`config.mk`:
```
export PLATFORM = ihp-sg13g2
export DESIGN_NAME = counter_chain_modn_flat
export DESIGN_NICKNAME = d
export VERILOG_FILES = /design/src/rtl/counter_chain_modn_pkg.sv /design/src/rtl/counter_chain_modn_if.sv /design/src/rtl/counter_chain_modn_digit.sv /design/src/rtl/counter_chain_modn.sv /design/src/flat_wrapper.sv
export SDC_FILE = /design/constraint.sdc
export NUM_CORES = 1
export LEC_CHECK = 0
export ABC_AREA = 1
export BUFFER_PORTS_ARGS = -buffer_cell sg13g2_buf_2
export CAP_MARGIN = 40
export CELL_PAD_IN_SITES_DETAIL_PLACEMENT = 0
export CELL_PAD_IN_SITES_GLOBAL_PLACEMENT = 1
export CORE_ASPECT_RATIO = 0.8
export CORE_UTILIZATION = 40
export CTS_CLUSTER_DIAMETER = 60
export DETAILED_ROUTE_END_ITERATION = 12
export HOLD_SLACK_MARGIN = 0.05
export PLACE_DENSITY = 0.92
export REMOVE_ABC_BUFFERS = 1
export SETUP_SLACK_MARGIN = 0.15
export SKIP_CTS_REPAIR_TIMING = 1
export SLEW_MARGIN = 20
export SYNTH_ARGS = -nofsm -noshare
export SYNTH_HDL_FRONTEND = slang
export SYNTH_SLANG_ARGS = --single-unit
```
`constraint.sdc`:
```
create_clock -name clock -period 1.8 [get_ports clock]
set_input_delay 0.36 -clock clock [delete_from_list [all_inputs] [get_ports clock]]
set_output_delay 0.36 -clock clock [all_outputs]
set_load 0.005 [all_outputs]
```
`src/rtl/counter_chain_modn_pkg.sv`:
```
// Shared timer constants and helpers for the cascaded digit counters.
package timer_pkg;
  localparam int DIGIT_W = 4;

  // mm:ss display: digit0 mod 10, digit1 mod 6, digit2 mod 10, digit3 mod 6
  localparam logic [15:0] MODS_MMSS = {4'd6, 4'd10, 4'd6, 4'd10};

  function automatic logic [DIGIT_W-1:0] max_digit(input logic [DIGIT_W-1:0] modulus);
    return modulus - 4'd1;
  endfunction
endpackage

```
`src/rtl/counter_chain_modn_if.sv`:
```
// Control/data bundle between a counter chain and whatever drives it.
interface counter_chain_modn_if #(parameter int DIGITS = 4);
  logic                  en;
  logic                  loadn;
  logic                  up;
  logic [4*DIGITS-1:0]   data;
  logic [4*DIGITS-1:0]   digits;
  logic                  zero;
  logic                  tc;
  logic                  done;

  modport master (output en, loadn, up, data, input digits, zero, tc, done);
  modport slave  (input en, loadn, up, data, output digits, zero, tc, done);
endinterface

```
`src/rtl/counter_chain_modn_digit.sv`:
```
// One modulo-MOD digit: clamped parallel load, up/down step with wrap.
module counter_digit_modn
  import timer_pkg::*;
#(
  parameter logic [DIGIT_W-1:0] MOD = 4'd10
) (
  input  logic               clock,
  input  logic               clear,
  input  logic               en,
  input  logic               up,
  input  logic               loadn,
  input  logic [DIGIT_W-1:0] data,
  output logic [DIGIT_W-1:0] digit,
  output logic               at_min,
  output logic               at_max
);
  localparam logic [DIGIT_W-1:0] MAX = max_digit(MOD);

  assign at_min = (digit == '0);
  assign at_max = (digit == MAX);

  always_ff @(posedge clock) begin
    if (clear) begin
      digit <= '0;
    end else if (!loadn) begin
      digit <= (data >= MOD) ? MAX : data;
    end else if (en) begin
      if (up) digit <= at_max ? '0 : digit + 4'd1;
      else    digit <= at_min ? MAX : digit - 4'd1;
    end
  end
endmodule

```
`src/rtl/counter_chain_modn.sv`:
```
// Cascaded modulo-N digit counter with carry/borrow chain, terminal hold and done pulse.
module counter_chain_modn
  import timer_pkg::*;
#(
  parameter int                  DIGITS = 4,
  parameter logic [4*DIGITS-1:0] MODS   = MODS_MMSS,
  parameter bit                  WRAP   = 1'b0
) (
  input logic           clock,
  input logic           clear,
  counter_chain_modn_if.slave bus
);
  logic [DIGITS-1:0]   at_min;
  logic [DIGITS-1:0]   at_max;
  logic [DIGITS:0]     carry;
  logic [4*DIGITS-1:0] digits_q;
  logic                at_term;
  logic                step;
  logic                near_up;
  logic                near_dn;
  logic                done_q;

  // carry[i] = every digit below i is at its rollover value for the current direction
  assign carry[0] = 1'b1;
  assign at_term  = carry[DIGITS];
  assign step     = bus.en & (WRAP | ~at_term);

  for (genvar i = 0; i < DIGITS; i++) begin : g_digit
    localparam logic [DIGIT_W-1:0] M = MODS[4*i +: 4];

    assign carry[i+1] = carry[i] & (bus.up ? at_max[i] : at_min[i]);

    counter_digit_modn #(.MOD(M)) u_digit (
      .clock  (clock),
      .clear  (clear),
      .en     (step & carry[i]),
      .up     (bus.up),
      .loadn  (bus.loadn),
      .data   (bus.data[4*i +: 4]),
      .digit  (digits_q[4*i +: 4]),
      .at_min (at_min[i]),
      .at_max (at_max[i])
    );
  end

  // One step away from terminal: only digit 0 differs from the terminal value, by one
  always_comb begin
    near_up = (digits_q[3:0] == max_digit(MODS[3:0]) - 4'd1);
    near_dn = (digits_q[3:0] == 4'd1);
    for (int i = 1; i < DIGITS; i++) begin
      near_up = near_up & at_max[i];
      near_dn = near_dn & at_min[i];
    end
  end

  always_ff @(posedge clock) begin
    if (clear)           done_q <= 1'b0;
    else if (!bus.loadn) done_q <= 1'b0;
    else                 done_q <= step & (bus.up ? near_up : near_dn);
  end

  assign bus.digits = digits_q;
  assign bus.zero   = &at_min;
  assign bus.tc     = bus.en & at_term;
  assign bus.done   = done_q;
endmodule

```
`src/flat_wrapper.sv`:
```
// flat-port wrapper written by rule: the top's interface ports become plain ports
module counter_chain_modn_flat import timer_pkg::*;
#(
  parameter int                  DIGITS = 4,
  parameter logic [4*DIGITS-1:0] MODS   = MODS_MMSS,
  parameter bit                  WRAP   = 1'b0
)
  (clock, clear, bus_en, bus_loadn, bus_up, bus_data, bus_digits, bus_zero, bus_tc, bus_done);
  counter_chain_modn_if #(.DIGITS(DIGITS)) bus_i ();
  input logic clock;
  input logic clear;
  input wire logic [$bits(bus_i.en)-1:0] bus_en;
  input wire logic [$bits(bus_i.loadn)-1:0] bus_loadn;
  input wire logic [$bits(bus_i.up)-1:0] bus_up;
  input wire logic [$bits(bus_i.data)-1:0] bus_data;
  output wire logic [$bits(bus_i.digits)-1:0] bus_digits;
  output wire logic [$bits(bus_i.zero)-1:0] bus_zero;
  output wire logic [$bits(bus_i.tc)-1:0] bus_tc;
  output wire logic [$bits(bus_i.done)-1:0] bus_done;
  assign bus_i.en = bus_en;
  assign bus_i.loadn = bus_loadn;
  assign bus_i.up = bus_up;
  assign bus_i.data = bus_data;
  assign bus_digits = bus_i.digits;
  assign bus_zero = bus_i.zero;
  assign bus_tc = bus_i.tc;
  assign bus_done = bus_i.done;
  counter_chain_modn #(.DIGITS(DIGITS), .MODS(MODS), .WRAP(WRAP)) u_core (.clock(clock), .clear(clear), .bus(bus_i));
endmodule
```
==> summary.md, run 1 <==
| Metric | Value |
|---|---|
| WL per Instance | 17.41 µm |
| Count of final max-slew check failures | 0 |
| Seq/Total Area, Yosys | 0.2894 |
| Largest net degree at the start of global routing | 9 |
| TritonCTS clock tree | done |
| Antenna-violating nets left | 0 |
| Fillers | 449 |
| Clk buf depth | 2 |
| Initial antenna violation count | 0 |
| Clock power frac | 0.201 |
| Comb pwr share | 0.237 |
| Final Setup Violations | 0 |
| Pins over their fanout limit | 0 |
| Die area | 0.01439 mm² |
| Worst Setup Start Kind | primary input |
| Crit path time final | 1505 ps |
| Final hold vios | 0 |
| CP Capture Type | primary output |
| Clk root buf | buf_4 |
| Routed wl Metal4 | 52 µm |
| Metal3 Wirelength | 2.765 mm |
| P_int | 757.3 µW |
| Initial DRC count | 93 |
| CTS H-tree depth | 2 |
| Worst slew pin tran | 222.2 ps |
| Area of the multi-input gates | 0.001767 mm² |
| I/O pins | 40 |
| Via count | 1685 |
| Power Density | 288.9 mW/mm² |
| Status | finished clean |
| IO Port Bufs | 39 |
| Sequential cell area | 834.6 µm² |
| Crit Path Class | in2out |
| Syn avg cell area | 11.07 µm² |
| Crit path DAT | 1140 ps |
| Max_slew headroom | 0.9114 |
| WL final | 5.780 mm |
| P_leak | 212.3 nW |
| Clock skew | 3.735 ps |
| Total gr overflow | 0 |
| Commonest non-fill, non-tap cell in the layout | nand2_1 |
| Antenna cells | 0 |
| Core area | 0.006791 mm² |
| Clock sinks | 17 |
| Global-route wire length before repair | 9.590 mm |
| GRT Overall Usage | 0.05685 |
| FF+latch count, synth | 17 |
| Sw Pwr | 254.0 µW |
| Worst-path clk slew | 40 ps |
| Metal2 Wirelength | 2.962 mm |
| Maximum vdd drop | 2672 µV |
| Worst min-delay path class | in2reg |
| Gp weighted congestion | 0.5054 |
| Tap Cells | 0 |
| Hpwl dp | 4.849 mm |
| DR pass1 iterations | 4 |
| Layout cell share with drive strength beyond 1 | 0.2229 |
| Peak Freq | 664.6 MHz |
| Flop pwr share | 0.562 |
| Sw Share | 0.2511 |
| Vias in the first global route | 1770 |
| Cts bufs inserted | 5 |
| Min Hold Slack | 295.9 ps |
| Max Cap Viol | 0 |
| Syn. warnings | 1 |
| Syn Inst Count | 260 |
| Area grow syn2layout | 21.69% |
| Total Nets Final | 352 |
| Die width | 129.8 µm |
| Req. time, crit path | 1440 ps |
| Most frequent cells in the layout | 49 x nand2_1, 39 x inv_1, 39 x buf_2 |
| Synth cell types | 25 |
| Critical-path maximum fanout | 8 |
| Final worst slack | 295.3 ps |
| Vias per Instance | 5.075 |
| Height of the die | 110.9 µm |
| Row cnt | 19 |
| Starting Density | 0.4237 |
| Pre-CTS setup slack | 239.6 ps |
| Period utilization | 0.8360 |
| Post-route cell area | 0.003502 mm² |
| Cell area after synthesis | 0.002878 mm² |
| Post-DP Area | 0.003382 mm² |
| Clock Latency Late Sink | 190 ps |
| RSZ-0062 raised after global routing | no |
| Drc violations | 0 |
| Setup tns final | 0 ps |
-- final timing paths --
path	to	cells after the start	slack, ps	start
hold reg to reg	u_core.g_digit[0].u_digit.digit[3]	2	360	u_core.g_digit[0].u_digit.digit[3]
hold / removal	u_core.g_digit[0].u_digit.digit[3]	2	300	clear
setup / recovery	bus_tc	8	300	bus_up
setup reg to reg	u_core.g_digit[1].u_digit.digit[3]	12	410	u_core.g_digit[0].u_digit.digit[0]
-- metrics by stage --
stage                     total power [mW]  utilization  instances
after CTS                            1.018       0.5111        328
after global placement              0.8133       0.4980        320
final                                1.012       0.5156        332
after global routing                 1.072       0.5156        332
after floorplan                     0.7274            -        269
after detailed placement            0.8131       0.4980        320
-- Yosys cell counts (all sizes together) --
master,n,area [µm²]
a21o,1,12.70
a21oi,21,190.5
a22oi,2,21.70
and2,2,18.14
buf,7,52.62
dfrbpq,17,832.8
inv,39,217.7
nand2,57,442.7
nand2b,3,27.22
nand3,31,281.2
nand3b,2,25.40
nand4,3,32.66
nor2,28,228.6
nor2b,14,163.3
nor3,9,88.91
nor4,2,21.77
o21ai,17,154.2
tiehi,1,7.258
xnor2,4,58.06
-- power by group through the flow --
| stage | combinational [mW] | clock, mW | sequential (mW) |
|---|---|---|---|
| final | 0.240 | 0.203 | 0.569 |
| after global routing | 0.271 | 0.228 | 0.573 |
| after CTS | 0.240 | 0.210 | 0.569 |
| after detailed placement | 0.239 | 0 | 0.574 |
| after global placement | 0.239 | 0 | 0.574 |
| after floorplan | 0.158 | 0 | 0.570 |
-- worst max-delay path, stage by stage --
cell,delay [ps]
buf_2,110
inv_1,140
nand2_2,80
nand2_2,70
nor2_2,80
nand3_1,130
nor2b_1,80
buf_2,90
-- per-layer routing --
| layer | GRT usage | up-vias | part of all wire |
|---|---|---|---|
| Metal3 | 0.1000 | 12 | 0.48 |
| Metal1 | - | 976 | - |
| Metal4 | 0 | 0 | 0.0090 |
| Metal5 | 0.0002454 | - | 0 |
| Metal2 | 0.1310 | 697 | 0.51 |
-- cell type report --
type,count,share of cell area
Multi-Input combinational cell,196,0.5047
Sequential cell,17,0.2383
Timing Repair Buffer,55,0.1342
Inverter,39,0.06218
Tie cell,17,0.03523
Clock buffer,5,0.02073
Clock inverter,3,0.004663
-- sequential cells by signal, indices dropped and copies added, names as in the netlist --
| signal | flops |
|---|---|
| u_core.g_digit.u_digit.digit | 16 |
| u_core.bus.done | 1 |
-- kinds of logic (layout without fill, tap and decap cells) --
kind of cell,Yosys count,count (layout),share of synthesized area
flops,17,17,0.2894
other cells,1,17,0.002522
simple gates,151,151,0.4622
buf+inv,46,102,0.09395
xor+xnor,4,4,0.02018
compound gates,41,41,0.1318
No activity file was read; power rests on OpenSTA's default activity.
==> run 2, diff against run 1 <==
==> constraint.sdc (replaced) <==
create_clock -name clock -period 1.4 [get_ports clock]
set_input_delay 0.28 -clock clock [delete_from_list [all_inputs] [get_ports clock]]
set_output_delay 0.28 -clock clock [all_outputs]
set_load 0.005 [all_outputs]
==> summary.md, run 2 (synthesis gave the netlist of run 1 again) <==
| Metric | Value |
|---|---|
| Status | finished with violations |
| Failing checks | negative setup slack |
| I/O pins | 40 (unchanged) |
| Tap Cells | 0 (unchanged) |
| Routed wl Metal4 | 248 µm (+380%) |
| Via count | 1902 (+13%) |
| Clock power frac | 0.192 (-0.009) |
| Global-route wire length before repair | 10.25 mm (+6.9%) |
| Worst slew pin tran | 220.6 ps (-1.601 ps) |
| R2r setup slk | 40 ps (-370 ps) |
| Worst Setup Start Kind | flip-flop |
| Max Cap Viol | 0 (unchanged) |
| Cts bufs inserted | 5 (unchanged) |
| Critical-path maximum fanout | 4 (-4) |
| TritonCTS clock tree | done |
| Height of the die | 110.9 µm (unchanged) |
| RSZ-0062 raised after global routing | yes |
| Metal2 Wirelength | 3.546 mm (+20%) |
| Fillers | 436 (-2.9%) |
| Core area | 0.006791 mm² (unchanged) |
| Total gr overflow | 0 (unchanged) |
| Worst min-delay path class | in2reg |
| Crit path time final | 1409 ps |
| DR pass1 iterations | 4 (unchanged) |
| Largest net degree at the start of global routing | 9 (unchanged) |
| Metal3 Wirelength | 3.021 mm (+9.3%) |
| Req. time, crit path | 1120 ps (-320 ps) |
| CP Capture Type | primary output |
| Drc violations | 0 (unchanged) |
| Count of final max-slew check failures | 0 (unchanged) |
| Hpwl dp | 5.108 mm (+5.4%) |
| P_leak | 192.1 nW (-9.5%) |
| Clock Latency Late Sink | 190 ps (about the same) |
| Crit path DAT | 1130 ps (about the same) |
| Clk buf depth | 2 (unchanged) |
| GRT Overall Usage | 0.06093 (+0.004076) |
| IO Port Bufs | 39 (unchanged) |
| Antenna cells | 0 (unchanged) |
| Final hold vios | 0 (unchanged) |
| WL per Instance | 18.47 µm (+6.1%) |
| Worst-path clk slew | 40 ps (about the same) |
| Gp weighted congestion | 0.5069 (+0.30%) |
| Crit Path Class | reg2out |
| Most frequent cells in the layout | 48 x buf_1, 42 x buf_2, 38 x inv_1 |
| Layout cell share with drive strength beyond 1 | 0.3035 (+0.08063) |
| Final worst slack | -8.845 ps (-304.1 ps) |
| Core Util, Final | 0.5760 (+0.06038) |
| Starting Density | 0.4237 (unchanged) |
| Final Setup Violations | 1 (+1) |
| Largest Register | u_core.g_digit.u_digit.digit |
| Power Density | 354.3 mW/mm² (+23%) |
| WL final | 6.816 mm (+18%) |
| Flop pwr share | 0.528 (-0.034) |
| Clock sinks | 17 (unchanged) |
| Initial antenna violation count | 0 (unchanged) |
| P_int | 1.020 mW (+35%) |
| Commonest non-fill, non-tap cell in the layout | buf_1 |
| Max_slew headroom | 0.9120 (about the same) |
| Vias in the first global route | 1859 (+5.0%) |
| Antenna-violating nets left | 0 (unchanged) |
| Period utilization | 1.006 |
| Maximum vdd drop | 6105 µV (+130%) |
| CTS H-tree depth | 2 (unchanged) |
| Peak Freq | 709.8 MHz |
| Row cnt | 19 (unchanged) |
| Clock skew | 5.802 ps (+2.067 ps) |
| Initial DRC count | 108 (+16%) |
| Pins over their fanout limit | 0 (unchanged) |
| Clk root buf | buf_4 |
| Sw Share | 0.2640 (+0.01291) |
| Vias per Instance | 5.154 (+1.6%) |
| Comb pwr share | 0.280 (+0.043) |
| Die area | 0.01439 mm² (unchanged) |
| Max reg flops | 16 (unchanged) |
| Die width | 129.8 µm (unchanged) |
| Pwr Total | 1.386 mW (+37%) |
| Sw Pwr | 365.8 µW (+44%) |
| Total Nets Final | 389 (+11%) |
| Area grow syn2layout | 35.94% |
## run 2: cell types whose count changed in the layout (fill, tap and decap cells not counted), sizes merged
cell / previous run / this run
buf: 60 / 97
## run 2: final timing paths
check                                     startpoint                                  to  cells past startpoint
setup reg to reg  u_core.g_digit[1].u_digit.digit[1]  u_core.g_digit[1].u_digit.digit[2]                     11
hold / removal                                 clear  u_core.g_digit[0].u_digit.digit[0]                      2
hold reg to reg   u_core.g_digit[0].u_digit.digit[3]  u_core.g_digit[0].u_digit.digit[3]                      2
setup / recovery  u_core.g_digit[1].u_digit.digit[1]                              bus_tc                      8
## run 2: through the flow
step | worst slack [ps] | setup TNS (ps) | hold slack (ps) | cell area (µm²) | cells
floorplan | 172.2 | 0 | 319.5 | 2941 | 269
global placement | 65.61 | 0 | 350.6 | 3482 | 330
detailed placement | 22.42 | 0 | 345.8 | 3482 | 330
CTS | -90.89 | -112.1 | 231.7 | 3571 | 338
global route | -111.7 | -485.6 | 246.0 | 3912 | 369
finish | -8.845 | -8.845 | 250.6 | 3912 | 369
## run 2: final cells by class
class / instances / area, µm² / area share
multi-input cells: 196 / 1856 / 0.4745
inverters: 39 / 219.5 / 0.05612
repair buffers: 92 / 767.5 / 0.1962
clock inverters: 3 / 16.33 / 0.004174
flip-flops and latches: 17 / 856.4 / 0.2189
clock buffers: 5 / 72.58 / 0.01855
tie cells: 17 / 123.4 / 0.03154
## run 2: power groups by stage
stage / Sequential (mW) / Clock [mW] / Combinational, mW
6_report: 0.731 / 0.267 / 0.388
5_1_grt: 0.735 / 0.295 / 0.434
4_1_cts: 0.724 / 0.271 / 0.333
3_5_place_dp: 0.732 / 0 / 0.331
3_3_place_gp: 0.730 / 0 / 0.331
2_1_floorplan: 0.732 / 0 / 0.203
## run 2: metal layers
layer | global-route usage | vias to the layer above | part of all wire
Metal3 | 0.1034 | 44 | 0.44
Metal4 | 0 | 0 | 0.036
Metal1 | - | 1052 | -
Metal5 | 0 | - | 0
Metal2 | 0.1459 | 806 | 0.52
## run 2: worst max-delay path, stage by stage (launching register included)
cell and delay [ps]:
dfrbpq_2 210, nor2_2 70, nand3_1 130, nand2_2 60
nand2_2 50, nor2_2 80, nand3_1 160, nor2b_1 90
buf_2 100
==> run 3, diff against run 2 <==
--- a/config.mk
+++ b/config.mk
@@ -15,9 +15,9 @@
 export CTS_CLUSTER_DIAMETER = 60
 export DETAILED_ROUTE_END_ITERATION = 12
 export HOLD_SLACK_MARGIN = 0.05
-export PLACE_DENSITY = 0.92
+export PLACE_DENSITY_LB_ADDON = 0.1
 export REMOVE_ABC_BUFFERS = 1
-export SETUP_SLACK_MARGIN = 0.15
+export SETUP_SLACK_MARGIN = 0.3
 export SKIP_CTS_REPAIR_TIMING = 1
 export SLEW_MARGIN = 20
 export SYNTH_ARGS = -nofsm -noshare
==> summary.md, run 3 (synthesis gave the netlist of run 1 again) <==
| Metric | Value |
|---|---|
| Core area | 0.006791 mm² (unchanged) |
| Cts bufs inserted | 5 (unchanged) |
| Hpwl dp | 5.251 mm (+2.8%) |
| Maximum vdd drop | 3568 µV (-42%) |
| R2r setup slk | 80 ps (+40 ps) |
| Clk root buf | buf_4 |
| Worst-path clk slew | 40 ps (about the same) |
| Antenna cells | 0 (unchanged) |
| Fillers | 429 (-1.6%) |
| WL final | 6.797 mm (-0.28%) |
| DR pass1 iterations | 4 (unchanged) |
| Peak Freq | 699.6 MHz (-1.4%) |
| Max reg flops | 16 (unchanged) |
| Row cnt | 19 (unchanged) |
| Worst min-delay path class | in2reg |
| GRT Overall Usage | 0.06367 (+0.002741) |
| Worst path cell trace | nor2_2 > nand3_1 > nand2_2 > nand2_2 > nor2_2 > nand3_1 > nor2b_1 > buf_2 |
| Total Nets Final | 382 (-1.8%) |
| Status | finished with violations |
| Slowest CP cell | dfrbpq_2 |
| Critical-path maximum fanout | 5 (+1) |
| Largest Register | u_core.g_digit.u_digit.digit |
| Worst Setup Start Kind | flip-flop |
| Pins over their fanout limit | 0 (unchanged) |
| WL per Instance | 18.78 µm (+1.6%) |
| Starting Density | 0.4237 (unchanged) |
| TritonCTS clock tree | done |
| Period utilization | 1.021 (+0.01464) |
| CP Capture Type | primary output |
| Final Setup Violations | 1 (unchanged) |
| Crit path time final | 1429 ps (+20.50 ps) |
| Clock Latency Late Sink | 190 ps (about the same) |
| Via count | 1902 (unchanged) |
| CTS H-tree depth | 2 (unchanged) |
| Count of final max-slew check failures | 0 (unchanged) |
| Pre-CTS setup slack | -15.85 ps (-38.27 ps) |
| Max Cap Viol | 0 (unchanged) |
| P_leak | 198.1 nW (+3.1%) |
| Crit path DAT | 1150 ps (+20 ps) |
| Req. time, crit path | 1120 ps (about the same) |
| Die area | 0.01439 mm² (unchanged) |
| Max_slew headroom | 0.9145 (+0.002445) |
| Total gr overflow | 0 (unchanged) |
| Largest net degree at the start of global routing | 9 (unchanged) |
| CP peak stage delay | 200 ps (about the same) |
| Clock sinks | 17 (unchanged) |
| Power Density | 358.7 mW/mm² (+1.2%) |
| Finished Layout Cells | 362 (-1.9%) |
| RSZ-0062 raised after global routing | yes |
| Clock skew | 0.9547 ps (-4.847 ps) |
| Vias in the first global route | 1900 (+2.2%) |
| Final worst slack | -29.34 ps (-20.50 ps) |
| Dpl cells | 327 (-0.91%) |
| Tap Cells | 0 (unchanged) |
| Final hold vios | 0 (unchanged) |
| Commonest non-fill, non-tap cell in the layout | buf_2 |
| Area grow syn2layout | 32.85% |
| Crit Path Class | reg2out |
| Worst slew pin tran | 214.5 ps (-6.131 ps) |
| Drc violations | 0 (unchanged) |
| Antenna-violating nets left | 0 (unchanged) |
| Global-route wire length before repair | 10.58 mm (+3.2%) |
| IO Port Bufs | 39 (unchanged) |
| Failing checks | negative setup slack |
| Clk buf depth | 2 (unchanged) |
| Die width | 129.8 µm (unchanged) |
| Layout cell share with drive strength beyond 1 | 0.2901 (-0.01347) |
| Most frequent cells in the layout | 42 x buf_2, 41 x buf_1, 39 x inv_1 |
| I/O pins | 40 (unchanged) |
| Initial antenna violation count | 0 (unchanged) |
| Initial DRC count | 172 (+59%) |
| Vias per Instance | 5.254 (+1.9%) |
| Height of the die | 110.9 µm (unchanged) |
| Gp weighted congestion | 0.4867 (-4.0%) |
==> run 3: cell count changes in the layout (fill, tap and decap cells not counted), sizes merged <==
cell  before  now
buf       97   90
==> run 3: where the power goes <==
part | switching, mW | internal [mW]
clock | 0.126 | 0.138
combinational | 0.204 | 0.170
sequential | 0.0268 | 0.707
==> run 3: per-layer routing <==
layer   vias up  routed length (µm)  GRT usage
Metal1     1038                   -          -
Metal4        3                 163          0
Metal5        -                  47          0
Metal3       29                2969     0.1070
Metal2      832                3616     0.1539
==> run 3: path summary, 6_finish.rpt <==
check / from / to / cells after the start
worst max-delay path: u_core.g_digit[1].u_digit.digit[0] / bus_tc / 8
worst min-delay path: clear / u_core.g_digit[0].u_digit.digit[0] / 2
worst max register to register: u_core.g_digit[1].u_digit.digit[0] / u_core.g_digit[1].u_digit.digit[3] / 11
worst min register to register: u_core.g_digit[3].u_digit.digit[3] / u_core.g_digit[3].u_digit.digit[3] / 2
==> run 3: through the flow <==
step | power (mW) | util | setup TNS (ps) | hold WS, ps | cell area [µm²]
final | 1.371 | 0.5629 | -29.34 | 233.9 | 3823
after CTS | 1.329 | 0.5210 | -167.5 | 224.8 | 3538
after global placement | 1.063 | 0.5079 | 0 | 359.1 | 3449
after detailed placement | 1.060 | 0.5079 | -43.54 | 360.2 | 3449
after floorplan | 0.9353 | - | 0 | 319.5 | 2941
after global routing | 1.455 | 0.5629 | -134.5 | 218.4 | 3823
==> run 3: critical path, delay by kind of cell, from the launching register on <==
kind,cells,cell delay (ps)
buf+inv,1,110
flops,1,200
simple gates,7,660
==> run 3: final cells by class <==
class	count	area [µm²]	share of cell area
Clock buffer	5	72.58	0.01898
Tie cell	17	123.4	0.03227
Inverter	39	217.7	0.05695
Sequential cell	17	856.4	0.2240
Timing Repair Buffer	85	716.7	0.1875
Multi-Input combinational cell	196	1820	0.4760
Clock inverter	3	16.33	0.004271
